<file path="config.mk">
export PLATFORM = ihp-sg13g2
export DESIGN_NAME = pc_fetch
export DESIGN_NICKNAME = d
export VERILOG_FILES = /design/src/rtl/pc_fetch.sv
export SDC_FILE = /design/constraint.sdc
export NUM_CORES = 1
export LEC_CHECK = 0
export ABC_AREA = 0
export BUFFER_PORTS_ARGS = -buffer_cell sg13g2_buf_2
export CAP_MARGIN = 20
export CORE_ASPECT_RATIO = 1.25
export CORE_MARGIN = 24
export CORE_UTILIZATION = 48
export CTS_CLUSTER_SIZE = 7
export DETAILED_ROUTE_END_ITERATION = 8
export PLACE_DENSITY = 0.79
export SLEW_MARGIN = 10
export SYNTH_ARGS = -nofsm -noshare
export SYNTH_HDL_FRONTEND = slang
export SYNTH_SLANG_ARGS = --single-unit
</file>
<file path="constraint.sdc">
create_clock -name clk -period 2.5 [get_ports clk]
set_clock_uncertainty 0.05 [all_clocks]
set_input_delay 0.375 -clock clk [delete_from_list [all_inputs] [get_ports clk]]
set_output_delay 0.375 -clock clk [all_outputs]
set_load 0.03 [all_outputs]
</file>
<file path="src/rtl/pc_fetch.sv">
// Program counter and instruction fetch stage: one fetch per execute slot over a
// req/ack memory handshake, next-PC selection and supervisor-gated interrupt request.
module pc_fetch #(
  parameter logic [31:0] RESET_VEC = 32'h8000_0000,
  parameter logic [31:0] ILLOP_VEC = 32'h8000_0004,
  parameter logic [31:0] XADR_VEC  = 32'h8000_0008
) (
  input  logic        clk,
  input  logic        reset_n,
  output logic        imem_req,
  output logic [31:0] imem_addr,
  input  logic        imem_ack,
  input  logic [31:0] imem_rdata,
  output logic [31:0] instr,
  output logic [5:0]  op,
  output logic        instr_valid,
  input  logic [2:0]  pcsel,
  input  logic [31:0] jt,
  output logic [31:0] pc,
  output logic [31:0] pc_plus4,
  input  logic        irq_in,
  output logic        irq,
  output logic [1:0]  dbg_state,
  output logic        dbg_irq_pend
);

  typedef enum logic [1:0] {
    IDLE  = 2'd0,
    FETCH = 2'd1,
    EXEC  = 2'd2
  } state_t;

  state_t      state_q, state_d;
  logic [31:0] next_pc;
  logic [30:0] br_off;
  logic [30:0] br_sum;
  logic        irq_sync1;
  logic        irq_s;
  logic        irq_pend;
  logic        unused_jt;

  // Handshake: imem_req is held high with a constant imem_addr for every FETCH
  // cycle; the transfer completes on the rising edge where imem_req and imem_ack
  // are both high. imem_rdata and imem_ack are ignored at any other time.
  always_ff @(posedge clk or negedge reset_n) begin
    if (!reset_n) state_q <= IDLE;
    else          state_q <= state_d;
  end

  always_comb begin
    state_d = state_q;
    case (state_q)
      IDLE:    state_d = FETCH;
      FETCH:   if (imem_ack) state_d = EXEC;
      EXEC:    state_d = FETCH;
      default: state_d = IDLE;
    endcase
  end

  assign imem_req     = (state_q == FETCH);
  assign instr_valid  = (state_q == EXEC);
  assign dbg_state    = state_q;
  assign dbg_irq_pend = irq_pend;

  assign imem_addr = {pc[31:2], 2'b00};
  assign pc_plus4  = {pc[31], pc[30:0] + 31'd4};
  assign op        = instr[31:26];

  // Offsets are word counts; the sum wraps inside bits 30:0 so the supervisor
  // bit is never touched by a carry.
  assign br_off = {{13{instr[15]}}, instr[15:0], 2'b00};
  assign br_sum = pc_plus4[30:0] + br_off;

  always_comb begin
    next_pc = ILLOP_VEC;
    case (pcsel)
      3'd0:    next_pc = pc_plus4;
      3'd1:    next_pc = {pc[31], br_sum};
      3'd2:    next_pc = {pc[31] & jt[31], jt[30:2], 2'b00};
      3'd4:    next_pc = XADR_VEC;
      default: next_pc = ILLOP_VEC;
    endcase
  end

  assign unused_jt = &{1'b0, jt[1:0]};

  always_ff @(posedge clk or negedge reset_n) begin
    if (!reset_n) begin
      pc    <= RESET_VEC;
      instr <= 32'd0;
    end else begin
      if (state_q == FETCH && imem_ack) instr <= imem_rdata;
      if (state_q == EXEC)              pc    <= next_pc;
    end
  end

  // A still-asserted synchronised line wins over the clear so a level that has
  // not been dropped by the device keeps the request pending.
  always_ff @(posedge clk or negedge reset_n) begin
    if (!reset_n) begin
      irq_sync1 <= 1'b0;
      irq_s     <= 1'b0;
      irq_pend  <= 1'b0;
    end else begin
      irq_sync1 <= irq_in;
      irq_s     <= irq_sync1;
      if (irq_s)                         irq_pend <= 1'b1;
      else if (state_q == EXEC && irq)   irq_pend <= 1'b0;
    end
  end

  assign irq = instr_valid & irq_pend & ~pc[31];

endmodule

</file>
==> summary.md, run 1 <==
| Metric | Value |
|---|---|
| Status | `complete, but fails checks` |
| Violations in the final reports | `fanout limit` |
| Xor-xnor portion of the synthesized cell area | `0.0618` |
| Share of synthesized area spent on multiplexers | `0.0899` |
| Most common library cell in the layout ignoring fill and taps | `sg13g2_buf_2` |
| CP Data Arrival Time | `~2.5 ns` |
| Largest area contributor in the netlist | `sg13g2_dfrbpq_1` |
| Grt total ovfl | `0` |
| Hold WS | `0.118 ns` |
| Number of H-tree branching levels | `4` |
| Hold bufs inserted after CTS | `0` |
| Post-synthesis register bit count | `67` |
| Num ports | `roughly 210` |
| Post-detail-place hpwl | `23.5 mm` |
| Achievable Freq | `412 MHz` |
| Total die area | `37300 µm²` |
| Total global-route track usage | `0.102` |
| Fraction of final layout cells with drive strength greater than 1 | `0.257` |
| Number of setup violations in the final report | `0` |
| Standard cell core area | `~20000 µm²` |
| DR vias/cell | `about 6.3` |
| Filler instances | `1097` |
| Instance count along the most critical hold path | `1` |
| DR DRC count | `0` |
| Max FO, Critical Path | `8` |
| Largest net degree at the start of global routing | `17` |
| Type of the worst min-delay path | `in -> reg` |
| Vias in the first global route | `5849` |
| Vertical die dimension | `approximately 210 µm` |
| Transition time of the tightest slew-check pin | `0.395 ns` |
| Overall die width | `178 µm` |
| DRC violation total after the first TritonRoute iteration | `466` |
| Top FF cell, synth | `sg13g2_dfrbpq_1` |
| Global placer's final weighted congestion | `0.561` |
| Commonest non-fill, non-tap cells in the layout | `sg13g2_buf_2, sg13g2_buf_1, sg13g2_dfrbpq_1` |
| Sum of routed wire length over all layers | `29.2 mm` |
| MaxCap Viol Count | `0` |
| Min setup slack post-route | `around 0.074 ns` |
| Number of port buffers | `202` |
| Final-stage net count | `around 1000` |
| Filler-free cell count of the finished design | `990` |
| Worst slew margin | `0.842` |
| Placed Cells incl. Taps | `923` |
| Ranking of synthesized cells by area | `sg13g2_dfrbpq_1, sg13g2_mux2_1, sg13g2_buf_1` |
| Peak supply drop | `7030 µV` |
| Static leakage | `roughly 560 nW` |
| TritonCTS Sinks | `67` |
| CTS tree | `built` |
| Depth of the worst register-to-register path | `14` |
| Biggest cell delay along the critical path | `0.25 ns` |
| Post-DR wirelength/cell | `29.5 µm` |
| Clock transition at the registers of the reported paths | `about 0.03 ns` |
| Startpoint of the most critical register-to-register path | `pc[10]$_DFFE_PN0P_` |
| Final count of hold timing violations | `0` |
| Setup crit end kind | `flip-flop` |
| Final design utilization | `0.629` |
| Tap Cells | `0` |
| Maximum count of clock buffers along a single path | `2` |
| Total via count in the routed design | `6226` |
| Pwr Density | `around 540 nW/µm²` |
| Antenna viol nets, final | `0` |
| Setup slack of the most critical reg-to-reg path | `0.07 ns` |
| Max-slew violations | `0` |
| Share of the synthesized area in the top cell type | `0.325` |
| Critical hold path startpoint | `irq_in` |
| Row Count | `between 40 and 50` |
| Library cell contributing the largest single delay on the critical path | `sg13g2_a221oi_1` |
| Number of search-and-repair iterations in the first detailed-routing pass | `5` |
| Critical path type | `reg -> reg` |
| Effective utilization at floorplan | `0.491` |
| Crit share post-route | `0.970` |
| Critical Path, Cell by Cell | `buf_2 -> buf_1 -> inv_1 -> mux2_1 -> mux2_1 -> a221oi_1 -> nand4_1 -> a21oi_2 -> buf_2 -> a21o_1 -> nand2_2 -> a221oi_1 -> mux2_1 -> a221oi_1` |
| Sequential element share of the synthesized area | `0.325` |
| Synthesis-to-finish area growth | `28.1%` |
| Average cell area after synthesis | `13.8 µm²` |
| Global-route wire length before repair | `42.6 mm` |
| Diodes inserted | `0` |
| Clock latency of the later-clocked register in the worst-skew pair | `around 0.29 ns` |
| Endpoint of the worst register-to-register path | `pc[25]$_DFFE_PN0P_` |
| Share of the synthesized area in compound gates (AO/OA/AOI/OAI) | `0.163` |
| Critical path startpoint category | `flip-flop` |
| Number of antenna violations at the first check in global routing | `0` |
| Required time at the worst-slack endpoint | `2.59 ns` |
| Worst setup slack after placement | `approximately 0.0079 ns` |
| Clk Tree Root Cell | `sg13g2_buf_8` |
| Largest family of logic cells by synthesized area | `simple AND/OR/NAND/NOR gates` |
| Setup total negative slack | `0 ns` |
| Area fraction in and, or, nand and nor cells after synthesis | `0.255` |
| Synthesized instance count | `between 700 and 800` |
| Unique masters post-synth | `34` |
| Number of max-fanout violations in the final report | `1` |
| Yosys warns | `1` |
| Hold EP | `irq_sync1$_DFF_PN0_` |
| Min Tclk post-route | `about 2.4 ns` |
| Synthesized cell area | `10100 µm²` |
| Number of buffers created by CTS | `17` |
-- cells in the mapped netlist (all sizes together) (15+ instances only) --
cell type  instances
a22oi             16
a21oi             36
mux2              50
a221oi            26
inv               36
and2              19
a21o              19
nor2              42
nor3              23
nand3             34
buf              103
dfrbpq            67
nand2b            15
o21ai             56
xnor2             35
nand2             63
-- where the power goes --
group | internal, mW | switching (mW) | total (mW)
combinational | 1.28 | 2.14 | 3.42
clock | 0.981 | 0.420 | 1.40
sequential | 1.92 | 0.252 | 2.17
total | 4.18 | 2.81 | 6.99
-- layout make-up --
cell class / count / area, µm² / area share
inverter: 36 / 198 / 0.0153
multi-input combinational: 524 / 5770 / 0.446
clock inverter: 13 / 70.8 / 0.00547
sequential: 67 / 3290 / 0.254
clock buffer: 19 / 764 / 0.0591
timing repair buffer: 325 / 2800 / 0.216
tie: 6 / 43.5 / 0.00337
-- sequential cells by signal, indices dropped and copies added, names as in the netlist --
register and flops:
pc 30, irq_sync1 1, dbg_state 2, dbg_irq_pend 1
irq_s 1, instr 32
-- kinds of logic (layout without fill, tap and decap cells) --
logic type,Yosys count,after routing
xor+xnor,43,43
buf+inv,139,393
simple gates,278,278
flops,67,67
compound gates,153,153
mux,50,50
other cells,1,6
-- per-stage QoR --
stage,power (mW),cell area [µm²]
2_1_floorplan,4.47,10200
3_3_place_gp,5.39,11800
3_5_place_dp,5.45,11800
4_1_cts,6.88,12600
5_1_grt,7.35,12900
6_report,6.99,12900
-- routing by layer --
metal	wire [µm]	global-route usage	share of wire	vias up
Metal4	1600	0	0.055	0
Metal2	15700	0.272	0.54	2864
Metal5	0	0	0	-
Metal3	11900	0.148	0.41	280
Metal1	-	-	-	3082
-- how the worst max path moves through the flow --
stage,startpoint,to
after floorplan,pc[4]$_DFFE_PN0P_,pc[29]$_DFFE_PN0P_
after global placement,pc[4]$_DFFE_PN0P_,pc[24]$_DFFE_PN0P_
after detailed placement,pc[4]$_DFFE_PN0P_,pc[25]$_DFFE_PN0P_
after CTS,pc[6]$_DFFE_PN0P_,pc_plus4[30]
after global routing,pc[6]$_DFFE_PN0P_,pc[29]$_DFFE_PN0P_
final,pc[10]$_DFFE_PN0P_,pc[25]$_DFFE_PN0P_
-- repair_timing --
action,CTS,global route
resized for setup,3,12
setup buffers,4,31
endpoints found under the setup margin,5,22
pin swaps,3,14
hold endpoints to repair,0,0
-- worst max-delay path: cells and delay by family, from the launching register on --
family	cells	cell delay (ns)
compound gates	5	0.84
mux	3	0.49
buf+inv	4	0.43
simple gates	2	0.29
flops	1	0.18
Note: power is estimated with default switching activity, not from simulation.
==> run 2, diff against run 1 <==
--- a/config.mk
+++ b/config.mk
@@ -7,14 +7,15 @@
 export LEC_CHECK = 0
 export ABC_AREA = 0
 export BUFFER_PORTS_ARGS = -buffer_cell sg13g2_buf_2
-export CAP_MARGIN = 20
+export CAP_MARGIN = 10
 export CORE_ASPECT_RATIO = 1.25
 export CORE_MARGIN = 24
-export CORE_UTILIZATION = 48
+export CORE_UTILIZATION = 40
 export CTS_CLUSTER_SIZE = 7
 export DETAILED_ROUTE_END_ITERATION = 8
-export PLACE_DENSITY = 0.79
+export PLACE_DENSITY = 0.67
 export SLEW_MARGIN = 10
 export SYNTH_ARGS = -nofsm -noshare
 export SYNTH_HDL_FRONTEND = slang
 export SYNTH_SLANG_ARGS = --single-unit
+export TNS_END_PERCENT = 5
==> run 2 against run 1 <==
The flow still finishes with violations (fanout limit). Critical path depth is 4 lower. Maximum frequency hardly changed. Final area is 1.2% higher. First-iteration DRC count is 33% lower. Global-route usage is 1.1 points lower. Combinational power hardly changed. Via count is 3.5% lower. Utilization is 9.9 points lower.
==> summary.md, run 2 (same netlist as run 1, synthesis figures left out) <==
| Metric | Value |
|---|---|
| Status | `complete, but fails checks` |
| Violations in the final reports | `fanout limit` |
| Number of search-and-repair iterations in the first detailed-routing pass | `5` |
| Final count of hold timing violations | `0` |
| Transition time of the tightest slew-check pin | `0.383 ns` |
| Total via count in the routed design | `6010` |
| TritonCTS Sinks | `67` |
| Number of buffers created by CTS | `17` |
| Peak supply drop | `approximately 7400 µV` |
| Critical hold path startpoint | `irq_in` |
| Grt total ovfl | `0` |
| Critical path startpoint category | `flip-flop` |
| Clock Power Share | `0.200` |
| DR vias/cell | `roughly 6.0` |
| Clock transition at the registers of the reported paths | `roughly 0.03 ns` |
| Synthesis-to-finish area growth | `29.7%` |
| Launching instance or port of the critical path | `pc[10]$_DFFE_PN0P_` |
| Min Tclk post-route | `2.43 ns` |
| Number of port buffers | `between 200 and 250` |
| Worst slew margin | `0.847` |
| Sequential group share of total power | `0.313` |
| MaxCap Viol Count | `0` |
| Gate power share | `0.487` |
| Standard cell core area | `24700 µm²` |
| Reg with most FFs | `instr` |
| Diodes inserted | `0` |
| Net Sw Power | `2.82 mW` |
| Fraction of final layout cells with drive strength greater than 1 | `0.260` |
| Effective utilization at floorplan | `0.409` |
| Vias in the first global route | `5955` |
| Pint | `4.19 mW` |
| Clk Tree Root Cell | `sg13g2_buf_8` |
| Commonest non-fill, non-tap cells in the layout | `sg13g2_buf_2, sg13g2_buf_1, sg13g2_dfrbpq_1` |
| Type of the worst min-delay path | `in -> reg` |
| Achievable Freq | `412 MHz` |
| Total global-route track usage | `0.0912` |
| Setup slack of the most critical reg-to-reg path | `0.10 ns` |
| Static leakage | `800 nW` |
| Maximum count of clock buffers along a single path | `2` |
| Final-stage net count | `1069` |
| Setup total negative slack | `0 ns` |
| Vertical die dimension | `226 µm` |
| DRC violation total after the first TritonRoute iteration | `311` |
| Post-detail-place hpwl | `24.2 mm` |
| Sum of routed wire length over all layers | `about 30 mm` |
| Largest net degree at the start of global routing | `17` |
| Post-DR wirelength/cell | `29.8 µm` |
| Switch share | `0.402` |
| Unrepaired setup endpoints after global routing | `true` |
| Number of H-tree branching levels | `4` |
| Tap Cells | `0` |
| DR DRC count | `0` |
| Most common library cell in the layout ignoring fill and taps | `sg13g2_buf_2` |
| Number of setup violations in the final report | `0` |
| Global placer's final weighted congestion | `0.560` |
| Critical path type | `reg -> out` |
| Crit share post-route | `0.971` |
| Flip-flop count of the largest register, all copies and words added | `32` |
| Overall die width | `190 µm` |
| CTS tree | `built` |
| Final total power | `7.02 mW` |
| Pwr Density | `536 nW/µm²` |
| Num ports | `about 210` |
| Setup crit end kind | `output pin` |
| Global-route wire length before repair | `43.6 mm` |
| Filler instances | `1489` |
| Startpoint of the most critical register-to-register path | `pc[4]$_DFFE_PN0P_` |
| Max FO, Critical Path | `8` |
| Number of antenna violations at the first check in global routing | `0` |
| Max-slew violations | `0` |
| Required time at the worst-slack endpoint | `2.08 ns` |
| CP Data Arrival Time | `2.00 ns` |
| Number of max-fanout violations in the final report | `1` |
| Clock latency of the later-clocked register in the worst-skew pair | `0.30 ns` |
| Row Count | `46` |
| Total die area | `42900 µm²` |
| Antenna viol nets, final | `0` |
-- run 2: final timing paths --
kind | cells past startpoint | end
min in group asynchronous | 1 | instr[15]$_DFFE_PN0P_
hold / removal | 1 | irq_sync1$_DFF_PN0_
hold reg to reg | 0 | irq_s$_DFF_PN0_
setup / recovery | 10 | pc_plus4[27]
max in group asynchronous | 4 | instr[1]$_DFFE_PN0P_
setup reg to reg | 15 | pc[20]$_DFFE_PN0P_
-- run 2: power by group through the flow --
stage	logic [mW]	clock network [mW]	registers, mW
2_1_floorplan	2.03	0	2.44
3_3_place_gp	3.25	0	2.20
3_5_place_dp	3.27	0	2.20
4_1_cts	3.29	1.43	2.19
5_1_grt	3.68	1.48	2.25
6_report	3.41	1.40	2.20
-- run 2: critical path: stages (launching register included) --
cell             delay, ns
sg13g2_dfrbpq_1       0.19
sg13g2_buf_1          0.16
sg13g2_buf_1          0.12
sg13g2_and4_1         0.19
sg13g2_and4_1         0.24
sg13g2_nand3_1        0.18
sg13g2_nor2_2         0.10
sg13g2_buf_1          0.09
sg13g2_nand2_1        0.08
sg13g2_xnor2_1        0.19
sg13g2_buf_2          0.18
-- run 2: metal layers --
layer   share of wire  vias to the layer above  global-route usage  routed length, µm
Metal5        0.00063                        -                   0                 19
Metal4          0.027                        2                   0                812
Metal3           0.44                      133               0.145              13200
Metal2           0.53                     2754               0.229              16100
Metal1              -                     3121                   -                  -
-- run 2: layout make-up --
class                   instances  area, µm²  area share
repair buffers                346       2960       0.226
clock inverters                13       70.8     0.00540
tie cells                       6       43.5     0.00333
inverters                      36        196      0.0150
multi-input cells             524       5780       0.442
clock buffers                  17        749      0.0572
flip-flops and latches         67       3290       0.252
-- run 2: what timing repair did --
item,4_1_cts,5_1_grt
hold buffers,0,0
pin swaps,3,25
setup buffers,3,38
setup endpoints to repair,9,23
gates resized for setup,2,26
-- run 2: metrics by stage --
stage	std cells	hold WS (ns)	setup WS (ns)	instance area (µm²)	util
floorplan	736	0.134	-0.145	10200	-
global placement	938	0.134	0.0320	11900	0.480
detailed placement	938	0.134	-0.0355	11900	0.480
CTS	971	0.0964	-0.0169	12700	0.515
global route	1009	0.0576	-0.0563	13100	0.530
finish	1009	0.113	0.0726	13100	0.530
==> run 3, diff against run 2 <==
==> constraint.sdc (replaced) <==
create_clock -name clk -period 2.5 [get_ports clk]
set_clock_uncertainty 0.05 [all_clocks]
set_input_delay 0.125 -clock clk [delete_from_list [all_inputs] [get_ports clk]]
set_output_delay 0.125 -clock clk [all_outputs]
set_load 0.03 [all_outputs]
==> run 3 against run 2 <==
The flow still finishes with violations (fanout limit). Worst setup slack better by 0.036 ns. Final area is 3.1% higher. Largest power group unchanged. Count of clock-buffer cells in the layout stayed put. Via count up 1.9%. Power is 0.84% lower. Die area did not move. Critical path depth increased by 4.
==> summary.md, run 3 (same netlist as run 1, synthesis figures left out) <==
| Metric | Value |
|---|---|
| Critical path type | `reg -> reg` |
| Row Count | `between 40 and 50` |
| Filler instances | `1449` |
| Clock Power Share | `0.201` |
| Post-DR wirelength/cell | `29.4 µm` |
| Num ports | `about 210` |
| Sum of routed wire length over all layers | `about 30 mm` |
| Standard cell core area | `between 20000 and 25000 µm²` |
| Synthesis-to-finish area growth | `33.7%` |
| Routed Metal2 length | `about 16 mm` |
| Total die area | `42900 µm²` |
| Library cell contributing the largest single delay on the critical path | `sg13g2_nor4_2` |
| Achievable Freq | `418 MHz` |
| Flip-flop count of the largest register, all copies and words added | `32` |
| Biggest cell delay along the critical path | `0.23 ns` |
| Reg with most FFs | `instr` |
| Number of buffers created by CTS | `17` |
| Number of max-fanout violations in the final report | `1` |
| Setup crit end kind | `flip-flop` |
| Max-slew violations | `0` |
| Switch share | `0.400` |
| Final count of hold timing violations | `0` |
| Worst slew margin | `0.855` |
| Total via count in the routed design | `~6100` |
| MaxCap Viol Count | `0` |
| Maximum count of clock buffers along a single path | `2` |
| Violations in the final reports | `fanout limit` |
| DR DRC count | `0` |
| Largest net degree at the start of global routing | `17` |
| Net Sw Power | `2.78 mW` |
| Pint | `4.17 mW` |
| Global-route wire length before repair | `44.6 mm` |
| Number of antenna violations at the first check in global routing | `0` |
| Critical Path, Cell by Cell | `nand3_1 -> buf_4 -> nor4_2 -> buf_1 -> xnor2_1 -> a221oi_1 -> nand4_1 -> a21o_1 -> a21oi_2 -> nand2_2 -> buf_8 -> a221oi_1 -> mux2_1 -> a221oi_1` |
| Vias in the first global route | `6119` |
| Clk Tree Root Cell | `sg13g2_buf_8` |
| Reg area | `3290 µm²` |
| Crit share post-route | `0.956` |
| Routed length on Metal4 | `1.08 mm` |
| Status | `complete, but fails checks` |
| Crit-path most repeated cell | `sg13g2_a221oi_1` |
| DR vias/cell | `6.02` |
| DRC violation total after the first TritonRoute iteration | `304` |
| Required time at the worst-slack endpoint | `2.60 ns` |
| Tap Cells | `0` |
| Most common library cell in the layout ignoring fill and taps | `sg13g2_buf_2` |
| Pwr Density | `515 nW/µm²` |
| Antenna viol nets, final | `0` |
| Diodes inserted | `0` |
| Commonest non-fill, non-tap cells in the layout | `sg13g2_buf_2, sg13g2_buf_1, sg13g2_dfrbpq_1` |
| Peak supply drop | `10100 µV` |
| Type of the worst min-delay path | `in -> reg` |
| Gate power share | `0.485` |
| Vertical die dimension | `226 µm` |
| Post-detail-place hpwl | `roughly 24 mm` |
| Final design utilization | `0.546` |
| Transition time of the tightest slew-check pin | `between 0.3 and 0.4 ns` |
| TritonCTS Sinks | `67` |
| Area used by multi-input combinational logic | `roughly 5800 µm²` |
| Number of search-and-repair iterations in the first detailed-routing pass | `4` |
| Setup total negative slack | `0 ns` |
| Min Tclk post-route | `2.39 ns` |
| Routed length on Metal3 | `around 13 mm` |
| Effective utilization at floorplan | `0.409` |
| Number of port buffers | `202` |
| Max FO, Critical Path | `8` |
| Clock latency of the later-clocked register in the worst-skew pair | `about 0.29 ns` |
| Grt total ovfl | `0` |
| CTS tree | `built` |
| Number of setup violations in the final report | `0` |
| CP Data Arrival Time | `2.49 ns` |
| Static leakage | `786 nW` |
| Fraction of final layout cells with drive strength greater than 1 | `0.247` |
| Sequential group share of total power | `0.314` |
| Overall die width | `approximately 190 µm` |
| Total global-route track usage | `0.0923` |
| Final-stage net count | `1077` |
| Number of H-tree branching levels | `4` |
| Critical path startpoint category | `flip-flop` |
| Clock transition at the registers of the reported paths | `0.03 ns` |
| Global placer's final weighted congestion | `between 0.5 and 0.6` |
[run 3: final timing paths]
path                                     startpoint                     to  slack (ns)  depth (start not counted)
worst max-delay path              pc[4]$_DFFE_PN0P_     pc[25]$_DFFE_PN0P_        0.11                         14
worst min-delay path                         jt[17]     pc[17]$_DFFE_PN0P_        0.01                          3
worst max register to register    pc[4]$_DFFE_PN0P_     pc[25]$_DFFE_PN0P_        0.11                         14
worst min register to register  irq_sync1$_DFF_PN0_        irq_s$_DFF_PN0_        0.14                          0
max in group asynchronous                   reset_n      pc[2]$_DFFE_PN0P_        1.65                          4
min in group asynchronous                   reset_n  instr[15]$_DFFE_PN0P_        0.04                          1
[run 3: final cells by class]
cell class                      count  share of cell area
Clock buffer                       17              0.0555
Clock inverter                     13             0.00524
Inverter                           36              0.0145
Multi-Input combinational cell    524               0.428
Sequential cell                    67               0.244
Tie cell                            6             0.00323
Timing Repair Buffer              354               0.249
[run 3: worst max-delay path: cells and delay by family (launching register included)]
family / cells / cell delay [ns]
mux: 1 / 0.21
buf+inv: 3 / 0.35
compound gates: 5 / 0.74
simple gates: 4 / 0.62
flops: 1 / 0.20
xor+xnor: 1 / 0.09
[run 3: power groups by stage]
stage / logic, mW / registers [mW] / clock network (mW)
after floorplan: 2.03 / 2.44 / 0
after global placement: 3.28 / 2.19 / 0
after global routing: 3.63 / 2.24 / 1.47
after CTS: 3.35 / 2.19 / 1.43
final: 3.37 / 2.19 / 1.40
after detailed placement: 3.30 / 2.20 / 0
[run 3: metal layers]
layer,up-vias,share of wire,global-route usage
Metal1,3141,-,-
Metal2,2814,0.53,0.232
Metal3,169,0.43,0.146
Metal4,0,0.036,0
Metal5,-,0,0
[run 3: per-stage QoR]
stage	std cells	hold WS, ns	area (µm²)	worst slack (ns)	power, mW
after detailed placement	931	0.134	11800	0.0231	5.49
after global routing	1017	0.0167	13500	-0.0588	7.34
final	1017	0.0133	13500	0.109	6.96
after floorplan	736	0.107	10200	-0.145	4.47
after global placement	931	0.134	11800	0.0531	5.47
after CTS	1003	0.00243	13300	0.00707	6.97
[run 3: repair_timing]
item,4_1_cts,5_1_grt
hold endpoints to repair,41,0
pin swaps,1,10
gates resized for setup,0,11
setup buffers,1,14
hold buffers,41,0
endpoints found under the setup margin,2,20
